## src/rtl/flex_serializer_pkg.sv

```systemverilog
// Shared types and helpers for flex_serializer: FSM state encoding, default
// minimum length, and the data_mod_i -> effective length decoder.
package flex_serializer_pkg;

    typedef enum logic [0:0] {IDLE, SHIFT} state_t;

    localparam int unsigned MIN_LEN_DEFAULT = 3;

    typedef struct packed {
        logic [31:0] len;
        logic        legal;
    } len_info_t;

    // A mod of 0 selects the full word; short nonzero lengths are flagged illegal.
    function automatic len_info_t len_decode(input int unsigned mod,
                                             input int unsigned data_w,
                                             input int unsigned min_len);
        len_info_t r;
        r.len   = (mod == 0) ? data_w : mod;
        r.legal = (mod == 0) || (mod >= min_len);
        return r;
    endfunction

endpackage

```

## src/rtl/flex_serializer_shreg.sv

```systemverilog
// Word holding register with per-word bit order and a saturating bit counter.
// Priority: clear over load over advance.
module flex_serializer_shreg #(
    parameter int unsigned DATA_W = 16,
    parameter int unsigned MOD_W  = $clog2(DATA_W)
) (
    input  logic              clk_i,
    input  logic              rst_i,
    input  logic              load_i,
    input  logic              advance_i,
    input  logic              clear_i,
    input  logic [DATA_W-1:0] data_i,
    input  logic [MOD_W:0]    len_i,
    input  logic              msb_first_i,
    output logic              bit_o,
    output logic              last_o
);

    localparam logic [MOD_W-1:0] TopIdx = MOD_W'(DATA_W - 1);

    logic [DATA_W-1:0] data_q, data_d;
    logic [MOD_W:0]    len_q, len_d;
    logic [MOD_W:0]    cnt_q, cnt_d;
    logic              msb_q, msb_d;
    logic [MOD_W-1:0]  idx;

    always_comb begin
        data_d = data_q;
        len_d  = len_q;
        cnt_d  = cnt_q;
        msb_d  = msb_q;
        if (clear_i) begin
            data_d = '0;
            len_d  = '0;
            cnt_d  = '0;
            msb_d  = 1'b0;
        end else if (load_i) begin
            data_d = data_i;
            len_d  = len_i;
            cnt_d  = '0;
            msb_d  = msb_first_i;
        end else if (advance_i && !last_o) begin
            cnt_d = cnt_q + 1'b1;
        end
    end

    always_ff @(posedge clk_i or posedge rst_i) begin
        if (rst_i) begin
            data_q <= '0;
            len_q  <= '0;
            cnt_q  <= '0;
            msb_q  <= 1'b0;
        end else begin
            data_q <= data_d;
            len_q  <= len_d;
            cnt_q  <= cnt_d;
            msb_q  <= msb_d;
        end
    end

    // Count never exceeds len-1 < DATA_W, so its low MOD_W bits address the word.
    assign idx    = msb_q ? (TopIdx - cnt_q[MOD_W-1:0]) : cnt_q[MOD_W-1:0];
    assign bit_o  = data_q[idx];
    assign last_o = (cnt_q == (len_q - 1'b1));

endmodule

```

## src/rtl/flex_serializer.sv

```systemverilog
// Parallel-to-serial converter with programmable length, per-word bit order,
// backpressure and flush. FLEX_SERIALIZER_PRELOAD_EN adds a one-word pending buffer.
module flex_serializer
    import flex_serializer_pkg::*;
#(
    parameter int unsigned DATA_W  = 16,
    parameter int unsigned MOD_W   = $clog2(DATA_W),
    parameter int unsigned MIN_LEN = MIN_LEN_DEFAULT
) (
    input  logic              clk_i,
    input  logic              rst_i,
    input  logic              flush_i,
    input  logic [DATA_W-1:0] data_i,
    input  logic [MOD_W-1:0]  data_mod_i,
    input  logic              data_msb_first_i,
    input  logic              data_val_i,
    output logic              data_rdy_o,
    output logic              ser_data_o,
    output logic              ser_data_val_o,
    output logic              ser_last_o,
    input  logic              ser_ready_i,
    output logic              busy_o
);

    localparam int unsigned CW = MOD_W + 1;

    state_t            state_q, state_d;
    logic              rdy_q, rdy_d;
    len_info_t         in_info;
    logic [CW-1:0]     in_len;
    logic              accept, xfer, last_xfer;
    logic              load, clear;
    logic [DATA_W-1:0] load_data;
    logic [CW-1:0]     load_len;
    logic              load_msb;
    logic              sh_bit, sh_last;

    always_comb in_info = len_decode(32'(data_mod_i), DATA_W, MIN_LEN);
    assign in_len    = CW'(in_info.len);
    assign accept    = data_val_i && rdy_q && !flush_i;
    assign xfer      = (state_q == SHIFT) && ser_ready_i;
    assign last_xfer = xfer && sh_last;

`ifdef FLEX_SERIALIZER_PRELOAD_EN
    logic              pend_full_q, pend_full_d;
    logic [DATA_W-1:0] pend_data_q, pend_data_d;
    logic [CW-1:0]     pend_len_q, pend_len_d;
    logic              pend_msb_q, pend_msb_d;

    always_comb begin
        state_d     = state_q;
        load        = 1'b0;
        clear       = 1'b0;
        load_data   = data_i;
        load_len    = in_len;
        load_msb    = data_msb_first_i;
        pend_full_d = pend_full_q;
        pend_data_d = pend_data_q;
        pend_len_d  = pend_len_q;
        pend_msb_d  = pend_msb_q;
        if (flush_i) begin
            state_d     = IDLE;
            clear       = 1'b1;
            pend_full_d = 1'b0;
        end else begin
            unique case (state_q)
                IDLE: begin
                    if (accept && in_info.legal) begin
                        load    = 1'b1;
                        state_d = SHIFT;
                    end
                end
                SHIFT: begin
                    if (last_xfer) begin
                        // Chain the next word straight in so no bubble appears.
                        if (pend_full_q) begin
                            load        = 1'b1;
                            load_data   = pend_data_q;
                            load_len    = pend_len_q;
                            load_msb    = pend_msb_q;
                            pend_full_d = 1'b0;
                        end else if (accept && in_info.legal) begin
                            load = 1'b1;
                        end else begin
                            state_d = IDLE;
                        end
                    end else if (accept && in_info.legal) begin
                        pend_full_d = 1'b1;
                        pend_data_d = data_i;
                        pend_len_d  = in_len;
                        pend_msb_d  = data_msb_first_i;
                    end
                end
                default: state_d = IDLE;
            endcase
        end
        rdy_d = !pend_full_d;
    end

    always_ff @(posedge clk_i or posedge rst_i) begin
        if (rst_i) begin
            pend_full_q <= 1'b0;
            pend_data_q <= '0;
            pend_len_q  <= '0;
            pend_msb_q  <= 1'b0;
        end else begin
            pend_full_q <= pend_full_d;
            pend_data_q <= pend_data_d;
            pend_len_q  <= pend_len_d;
            pend_msb_q  <= pend_msb_d;
        end
    end
`else
    always_comb begin
        state_d   = state_q;
        load      = 1'b0;
        clear     = 1'b0;
        load_data = data_i;
        load_len  = in_len;
        load_msb  = data_msb_first_i;
        if (flush_i) begin
            state_d = IDLE;
            clear   = 1'b1;
        end else begin
            unique case (state_q)
                IDLE: begin
                    if (accept && in_info.legal) begin
                        load    = 1'b1;
                        state_d = SHIFT;
                    end
                end
                SHIFT: begin
                    if (last_xfer) state_d = IDLE;
                end
                default: state_d = IDLE;
            endcase
        end
        rdy_d = (state_d == IDLE);
    end
`endif

    always_ff @(posedge clk_i or posedge rst_i) begin
        if (rst_i) begin
            state_q <= IDLE;
            rdy_q   <= 1'b0;
        end else begin
            state_q <= state_d;
            rdy_q   <= rdy_d;
        end
    end

    flex_serializer_shreg #(
        .DATA_W (DATA_W),
        .MOD_W  (MOD_W)
    ) u_shreg (
        .clk_i       (clk_i),
        .rst_i       (rst_i),
        .load_i      (load),
        .advance_i   (xfer),
        .clear_i     (clear),
        .data_i      (load_data),
        .len_i       (load_len),
        .msb_first_i (load_msb),
        .bit_o       (sh_bit),
        .last_o      (sh_last)
    );

    assign busy_o         = (state_q == SHIFT);
    assign ser_data_val_o = busy_o;
    assign ser_data_o     = busy_o && sh_bit;
    assign ser_last_o     = busy_o && sh_last;
    assign data_rdy_o     = rdy_q;

endmodule

```

## config.mk

```make
export PLATFORM = ihp-sg13g2
export DESIGN_NAME = flex_serializer
export DESIGN_NICKNAME = d
export VERILOG_FILES = /design/src/rtl/flex_serializer_pkg.sv /design/src/rtl/flex_serializer_shreg.sv /design/src/rtl/flex_serializer.sv
export SDC_FILE = /design/constraint.sdc
export NUM_CORES = 1
export LEC_CHECK = 0
export BUFFER_PORTS_ARGS = -buffer_cell sg13g2_buf_2
export CAP_MARGIN = 5
export CORE_AREA = 20 20 90 127
export DETAILED_ROUTE_END_ITERATION = 10
export DIE_AREA = 0 0 110 147
export PLACE_DENSITY_LB_ADDON = 0.25
export SYNTH_ARGS = -nofsm -noshare
export SYNTH_HDL_FRONTEND = slang
export SYNTH_HIERARCHICAL = 1
export SYNTH_SLANG_ARGS = --single-unit
```

## constraint.sdc

```tcl
create_clock -name clk_i -period 2.69 [get_ports clk_i]
set_clock_uncertainty 0.15 [all_clocks]
set_input_delay 0.269 -clock clk_i [delete_from_list [all_inputs] [get_ports clk_i]]
set_output_delay 0.269 -clock clk_i [all_outputs]
set_load 0.01 [all_outputs]
```

=== Yosys cells after proc, flatten, opt, wreduce, memory -nomap -nowiden ===
Index checks and enable logic that the tools add are counted.

* Add/subtract/negate cells: 3
* $mul: 0
* Div/mod/pow operators: 0
* Order comparisons: 2
* Equal/unequal tests: 1
* Shifts and indexed selects: 0
* Mux-type cells: 20
* Bitwise logic cells: 2
* Reduce and logical (&&, ||, !) cells: 14

{| class="wikitable"
|+ Operators by type and width
! kind !! number
|-
| $mux 16 || 2
|-
| $mux 5 || 6
|-
| $mux 1 || 9
|-
| $logic_and 1x1->1 || 8
|-
| $add 5x1->5 const B || 1
|-
| $eq 5x5->1 || 1
|-
| $lt 4x5->1 const B || 1
|-
| $sub 5x1->5 const B || 1
|-
| $bmux 1 s4 || 1
|-
| $ge 4x2->1 const B || 1
|-
| $logic_not 4->1 || 1
|-
| $mux 4 || 1
|-
| $sub 4x4->4 const A || 1
|-
| $reduce_bool 3->1 || 1
|-
| $logic_not 1->1 || 2
|-
| $not 1->1 || 2
|-
| $pmux 1 s2 || 1
|-
| $reduce_bool 2->1 || 1
|-
| $logic_or 1x1->1 || 1
|}

* Bits in registers: 29
* Bits in latches: 0
* Memory bits (writable): 0
* ROM bits: 0
* Output and inout port bits: 5
* Logic and storage cells: 48
* Memories kept: 0

=== Longest topological paths before layout ===
Gate-level depths: netlist (run 1).

* Depth after elaboration: 8
* Gate-level depth with buffers: 8
* Depth with buffers taken out: 7

=== By module ===
The synthesis (run 1) kept the hierarchy.

{| class="wikitable"
|+ By module, submodules not included
! module !! instances !! cells each !! area each (um2)
|-
| flex_serializer_shreg || 1 || 224 || 3218.5
|-
| flex_serializer || 1 || 17 || 257.6
|}

=== Least setup slack after synthesis (run 1) ===
Ideal clock, no wire load.

* Path kind: reg2out
* From: register u_shreg.cnt_q[2]
* To: output ser_data_o
* Arrival time: 974 ps
* Required time: 2271 ps
* Setup slack: 1297 ps
* Stages on the path, launching flop included: 9
* Buffers on the path: 2
* Cell sequence: dfrbpq_1 buf_4 buf_2 nand3b_1 o21ai_1 a221oi_1 nand3_1 a22oi_1 and2_1

* Longest elaborated chain between the ends: 5

{| class="wikitable"
|+ Ends and longest elaborated chain
! element !! RTL line !! RTL
|-
| start, declared || flex_serializer_shreg.sv:23 || <nowiki>logic [MOD_W:0] cnt_q, cnt_d;</nowiki>
|-
| start signal, assigned || flex_serializer_shreg.sv:56 || <nowiki>cnt_q <= cnt_d;</nowiki>
|-
| $sub 4x4->4 || flex_serializer_shreg.sv:62 || <nowiki>assign idx = msb_q ? (TopIdx - cnt_q[MOD_W-1:0]) : cnt_q[MOD_W-1:0];</nowiki>
|-
| $mux 4 * || flex_serializer_shreg.sv:62 ||
|-
| $bmux 1 s4 * || flex_serializer_shreg.sv:63 || <nowiki>assign bit_o = data_q[idx];</nowiki>
|-
| $mux 1 (not written as such) * || flex_serializer_shreg.sv:63 ||
|-
| named net sh_bit || flex_serializer.sv:36 || <nowiki>logic sh_bit, sh_last;</nowiki>
|-
| $logic_and 1x1->1 * || flex_serializer.sv:170 || <nowiki>assign ser_data_o = busy_o && sh_bit;</nowiki>
|-
| end, declared || flex_serializer.sv:18 || <nowiki>output logic ser_data_o,</nowiki>
|}

The timed path passes the listed nets; every way through them passes the cells marked *. The select of a mux whose other input is x is not followed.

=== Final worst setup path (run 1) ===
* From: register u_shreg.cnt_q[1]
* To: output ser_last_o

* Longest elaborated chain between the ends: 2

{| class="wikitable"
|+ Ends and longest elaborated chain
! element !! RTL line !! RTL
|-
| $eq 5x5->1 || flex_serializer_shreg.sv:64 || <nowiki>assign last_o = (cnt_q == (len_q - 1'b1));</nowiki>
|-
| named net sh_last || flex_serializer.sv:36 ||
|-
| $logic_and 1x1->1 || flex_serializer.sv:171 || <nowiki>assign ser_last_o = busy_o && sh_last;</nowiki>
|-
| end, declared || flex_serializer.sv:20 || <nowiki>output logic ser_last_o,</nowiki>
|}

The timed path passes the listed nets, and every way through them passes these cells.

==> flow_summary.json, run 1 <==
{
  "relSlewSlack_pct": 81.86,
  "wl_per_cell_microns": 21.93,
  "cts.path.max_buffers": 2,
  "syn_nets": 267,
  "seq_area_frac_synth_pct": 40.87,
  "worst-path-max-fanout": 7,
  "metal4_length_microns": 103,
  "post_route_cells_drive_above_1_share_pct": 14.48,
  "leakage_nw": 207.2,
  "mostFrequentLayoutCells": "31 x a21oi_1, 30 x buf_2, 29 x dfrbpq_1",
  "io_pins": 31,
  "drc": 0,
  "core-area_sq_mm": 0.007103,
  "clkLatencyLatePin_ns": 0.23,
  "ff_latch_area_sq_mm": 0.001421,
  "place_hpwl_microns": 4911,
  "rows": 27,
  "cts.sink_count": 29,
  "hp-class": "input port to flop",
  "gp_congestion": 0.4938,
  "grt_pass1_vias": 1698,
  "drtAntennaViolNets": 0,
  "syn_inst": 241,
  "antenna_found_initial": 0,
  "grt_overflow": 0,
  "dpl_cell_area_sq_mm": 0.003756,
  "p_total_mw": 0.9635,
  "setup-tns-final_ns": 0,
  "ys_warn_count": 4,
  "synth_area_sq_mm": 0.003476,
  "timing_worst_setup_path_type": "flop to output port",
  "cts_resized": 0,
  "design_area_sq_mm": 0.003903,
  "fin_crit_sh_pct": 71.21,
  "drt_iter0_markers": 112,
  "synth_comb_area_leader": "simple AND/OR/NAND/NOR gates",
  "yosysUniqueCellTypes": 31,
  "final_nets": 315,
  "critPathMaxStageDelay_ns": 0.35,
  "viasPerCell": 5.993,
  "synth-seq-cells": 29,
  "grt_pass1_wl_microns": 10330,
  "startpoint_type": "flop",
  "taps": 0,
  "finalHoldViolCount": 0,
  "hold_buffers": 0,
  "crit_family": "compound AO/OA/AOI/OAI gates",
  "cts_buffers": 9,
  "dr.pass1.iters": 5,
  "ir_drop_mv": 4.434,
  "layout_commonest_cell": "a21oi_1",
  "synth.area.top_cells": "dfrbpq_1 41%, a21oi_1 8.1%, nand2b_1 7.0%",
  "wirelength_microns": 6359,
  "max_cap_viol_count": 0,
  "slew_violations": 0,
  "postCtsSetupRepairBufs": 0,
  "slowest_stage": "a221oi_1",
  "synth_top_area_share_pct": 40.87,
  "cts-root-buf": "buf_4",
  "cts_tree": "done",
  "synth_compound_area_share_pct": 18.00,
  "critical_path_arrival_ns": 1.50,
  "vias": 1738,
  "synth_area_leader_cell": "dfrbpq_1",
  "path_cells": "buf_1 -> xnor2_1 -> a221oi_1 -> or2_1 -> nor2b_1 -> and2_2 -> buf_2",
  "port-buffer-count": 30,
  "grt.total_usage_pct": 5.802,
  "worstSetupEndpointType": "output port",
  "metal3WireLength_microns": 2391,
  "period_minus_slack_ns": 1.916,
  "synth_mux_area_share_pct": 3.132,
  "worst_ep_required_time_ns": 2.27,
  "die_height_microns": 147,
  "final_util_pct": 54.94,
  "start_util_pct": 48.94,
  "rsz0062_at_grt": "no",
  "synth-simple-area-share_pct": 28.45,
  "worstMarginPinSlew_ns": 0.4549,
  "synthXorXnorAreaFrac_pct": 2.923,
  "synth.avg_cell_area_sq_um": 14.42,
  "clk_pin_slew_worst_paths_ns": 0.04,
  "setup_viol": 0,
  "htree_levels": 3,
  "dieArea_sq_mm": 0.01617,
  "multi_input_area_sq_mm": 0.001825,
  "status": "finished clean",
  "crit_buf_inv": 2,
  "antenna_cells": 0,
  "fmax_mhz": 522.0,
  "power_density_mw_per_mm2": 246.9,
  "drt-metal2-wl_microns": 3864,
  "area_growth_pct": 12.27,
  "fillers": 450,
  "grt_max_degree": 9,
  "die_w_microns": 110,
  "drv_fanout": 0,
  "maxUsedRoutingLayer": "Metal4"
}
-- logic make-up after synthesis --
| group | Yosys count |
|---|---|
| multiplexers | 6 |
| buffers and inverters | 29 |
| AND/OR/NAND/NOR | 106 |
| XOR/XNOR | 7 |
| flip-flops | 29 |
| AO/OA/AOI/OAI | 64 |
-- tightest hold or removal path, cell delays in order --
cell and delay (ns):
buf_2 0.06, nand2_1 0.03, a21oi_1 0.05
-- worst paths after layout --
kind / cells past startpoint / slack (ns) / end / startpoint
min: 3 / 0.06 / u_shreg/data_q[14]$_DFFE_PP0P_ / data_i[14]
max in group asynchronous: 4 / 1.70 / u_shreg/data_q[12]$_DFFE_PP0P_ / rst_i
min reg2reg: 2 / 0.15 / u_shreg/data_q[6]$_DFFE_PP0P_ / u_shreg/data_q[6]$_DFFE_PP0P_
max: 7 / 0.77 / ser_last_o / u_shreg/cnt_q[1]$_DFFE_PP0P_
min in group asynchronous: 2 / 0.13 / data_rdy_o$_DFF_PP0_ / rst_i
max reg2reg: 8 / 0.99 / data_rdy_o$_DFF_PP0_ / u_shreg/cnt_q[1]$_DFFE_PP0P_
-- area by class of cell --
class	instances	area share (%)
clock buffer	9	3.347
clock inverter	3	0.4184
inverter	13	1.813
multi-input combinational	183	46.77
sequential	29	36.40
timing repair buffer	53	11.25
-- metrics by stage --
step	worst slack [ns]	hold slack (ns)	cells
finish	0.7744	0.06095	290
global route	0.6254	0.04237	290
CTS	0.7618	0.05732	290
detailed placement	0.9296	0.1452	278
global placement	0.9393	0.1418	278
floorplan	1.297	0.1311	241
-- metal layers --
layer / vias up / GRT usage, %
Metal3: 28 / 7.563
Metal5: - / 0
Metal2: 760 / 16.94
Metal1: 950 / -
Metal4: 0 / 0
-- power breakdown --
| group | internal [mW] | switching [mW] |
|---|---|---|
| Combinational | 0.0554 | 0.0572 |
| Clock | 0.125 | 0.108 |
| Sequential | 0.605 | 0.0125 |
| Total | 0.785 | 0.178 |
-- sequential cells by signal (all words and copies together), names as in the netlist --
| signal | flops |
|---|---|
| u_shreg/cnt_q | 5 |
| data_rdy_o | 1 |
| u_shreg/msb_q | 1 |
| u_shreg/data_q | 16 |
| busy_o | 1 |
| u_shreg/len_q | 5 |
-- synth_stat cells, drive strengths merged --
| cell type | n |
|---|---|
| a21oi | 31 |
| dfrbpq | 29 |
| nand2b | 27 |
| nand2 | 24 |
| o21ai | 19 |
| buf | 16 |
| inv | 13 |
| nand3 | 9 |
| and2 | 7 |
| nor2b | 7 |
| a22oi | 6 |
| mux2 | 6 |
| nand3b | 6 |
| nand4 | 6 |
| a21o | 5 |
| xnor2 | 5 |
| nor2 | 4 |
| nor4 | 4 |
| or3 | 4 |
| a221oi | 3 |
| nor3 | 3 |
| or2 | 3 |
| xor2 | 2 |
| and3 | 1 |
| or4 | 1 |
No activity file was read; power rests on OpenSTA's default activity.
==> run 2, diff against run 1 <==
==> constraint.sdc (replaced) <==
create_clock -name clk_i -period 1.9 [get_ports clk_i]
set_clock_uncertainty 0.15 [all_clocks]
set_input_delay 0.19 -clock clk_i [delete_from_list [all_inputs] [get_ports clk_i]]
set_output_delay 0.19 -clock clk_i [all_outputs]
set_load 0.01 [all_outputs]
==> flow_summary.json, run 2 (same netlist as run 1, synthesis figures left out) <==
{
  "drv_fanout": 0,
  "largest_reg_flops": 16,
  "crit_buf_inv": 3,
  "multi_input_area_sq_mm": 0.001825,
  "holdPathEnd": "u_shreg/len_q[2]$_DFFE_PP0P_",
  "slew_violations": 0,
  "top_regs": "u_shreg/data_q: 16 flops, u_shreg/cnt_q: 5 flops, u_shreg/len_q: 5 flops",
  "htree_levels": 3,
  "die_w_microns": 110,
  "hold_path.startpoint": "data_mod_i[2]",
  "worstRegToRegCells": 6,
  "dr.pass1.iters": 4,
  "leakage_nw": 197.8,
  "rsz0062_at_grt": "no",
  "hp-class": "input port to flop",
  "core-area_sq_mm": 0.007103,
  "clkLatencyLatePin_ns": 0.22,
  "worst-path-max-fanout": 8,
  "grt_pass1_vias": 1824,
  "startpoint_type": "flop",
  "worst_ep_required_time_ns": 1.56,
  "intPower_mw": 1.139,
  "ir_drop_mv": 2.572,
  "grt_overflow": 0,
  "period_minus_slack_ns": 1.783,
  "r2r-start": "busy_o$_DFF_PP0_",
  "status": "finished clean",
  "grt_max_degree": 9,
  "p_sw_mw": 0.2578,
  "grt_pass1_wl_microns": 10880,
  "fin_crit_sh_pct": 93.87,
  "dp_slack_ns": 0.2651,
  "r2r_end": "u_shreg/data_q[4]$_DFFE_PP0P_",
  "clk_pin_slew_worst_paths_ns": 0.04,
  "relSlewSlack_pct": 85.50,
  "gp_congestion": 0.4933,
  "swShare_pct": 18.46,
  "antenna_found_initial": 0,
  "timing_worst_setup_path_type": "flop to output port",
  "fmax_mhz": 560.7,
  "viasPerCell": 6.082,
  "largest_register": "u_shreg/data_q",
  "min_path_cells": 3,
  "cts.path.max_buffers": 2,
  "cts_tree": "done",
  "worstMarginPinSlew_ns": 0.3635,
  "setup_viol": 0,
  "cts-root-buf": "buf_4",
  "port-buffer-count": 30,
  "cts.sink_count": 29,
  "final_nets": 342,
  "setup_ws_ns": 0.1165,
  "setup-tns-final_ns": 0,
  "wirelength_microns": 6940,
  "post_route_cells_drive_above_1_share_pct": 14.51,
  "slowest_stage": "dfrbpq_2",
  "drtAntennaViolNets": 0,
  "vias": 1928,
  "finalHoldViolCount": 0,
  "start_util_pct": 48.94,
  "cts_buffers": 9,
  "comb_power_share_pct": 13.8,
  "p_clk_share_pct": 23.6,
  "area_growth_pct": 24.37,
  "drc": 0,
  "drt_iter0_markers": 133,
  "place_hpwl_microns": 5130,
  "mostFrequentLayoutCells": "33 x buf_2, 31 x a21oi_1, 28 x dfrbpq_1",
  "grt.total_usage_pct": 6.102,
  "worstSetupEndpointType": "output port",
  "fillers": 385,
  "p_total_mw": 1.397,
  "postCtsSetupRepairBufs": 0,
  "p_seq_share_pct": 62.6,
  "power_density_mw_per_mm2": 323.0,
  "holdWs_ns": 0.01764,
  "critPathMaxStageDelay_ns": 0.23,
  "critical_path_arrival_ns": 1.44,
  "die_height_microns": 147,
  "crit_family": "compound AO/OA/AOI/OAI gates",
  "taps": 0,
  "max_cap_viol_count": 0,
  "path_cells": "buf_2 -> buf_2 -> nand2b_1 -> o21ai_1 -> a221oi_1 -> nand3_1 -> a22oi_1 -> and2_1 -> buf_2",
  "layout_commonest_cell": "buf_2",
  "dieArea_sq_mm": 0.01617,
  "io_pins": 31,
  "crit_top_cell": "buf_2",
  "ff_latch_area_sq_mm": 0.001422,
  "rows": 27,
  "antenna_cells": 0,
  "rrSetupSlack_ns": 0.25,
  "wl_per_cell_microns": 21.89
}
run 2: final cells by class:
cell class	count	area share, %
repair buffers	80	19.85
clock inverters	3	0.3777
multi-input cells	183	42.22
clock buffers	9	3.021
inverters	13	1.637
flip-flops and latches	29	32.90
run 2: worst max-delay path by stage:
stage                                       from                    to  slack [ns]  depth (start not counted)
floorplan           u_shreg/len_q[1]$_DFFE_PP0P_  data_rdy_o$_DFF_PP0_        0.52                          7
global placement    u_shreg/cnt_q[1]$_DFFE_PP0P_            ser_data_o        0.34                          9
detailed placement  u_shreg/cnt_q[1]$_DFFE_PP0P_            ser_data_o        0.27                          9
CTS                 u_shreg/cnt_q[1]$_DFFE_PP0P_            ser_data_o        0.01                          9
global route        u_shreg/cnt_q[1]$_DFFE_PP0P_            ser_data_o       0.007                          9
finish              u_shreg/cnt_q[1]$_DFFE_PP0P_            ser_data_o        0.12                          9
run 2: stage by stage:
stage / std cells / cell area (sq um) / util [%]
finish: 317 / 4324 / 60.87
global route: 317 / 4324 / 60.87
floorplan: 241 / 3476 / -
CTS: 314 / 4269 / 60.10
global placement: 281 / 3779 / 53.21
detailed placement: 281 / 3779 / 53.21
run 2: routing by layer:
metal   GRT usage, %  vias up  routed length (microns)
Metal5             0        -                        0
Metal4       0.08963        0                      294
Metal3         7.740       53                     2499
Metal2         18.02      872                     4146
Metal1             -     1003                        -
run 2: what timing repair did:
action / in CTS / in global routing
setup endpoints to repair: 0 / 1
hold buffers: 21 / 3
gates resized for setup: 0 / 3
endpoints found under the hold margin: 16 / 3
run 2: worst register-to-register path, stage by stage (launching register included):
cell           delay, ns
dfrbpq_1            0.25
nor4_1              0.22
buf_1               0.18
buf_1               0.19
nand2b_1            0.11
a21oi_1             0.06
dlygate4sd3_1       0.38
run 2: power groups by stage:
stage / clock, mW / sequential [mW] / combinational [mW]
6_report: 0.330 / 0.874 / 0.193
5_1_grt: 0.360 / 0.876 / 0.210
4_1_cts: 0.337 / 0.873 / 0.187
3_3_place_gp: 0 / 0.882 / 0.160
3_5_place_dp: 0 / 0.882 / 0.161
2_1_floorplan: 0 / 0.877 / 0.115
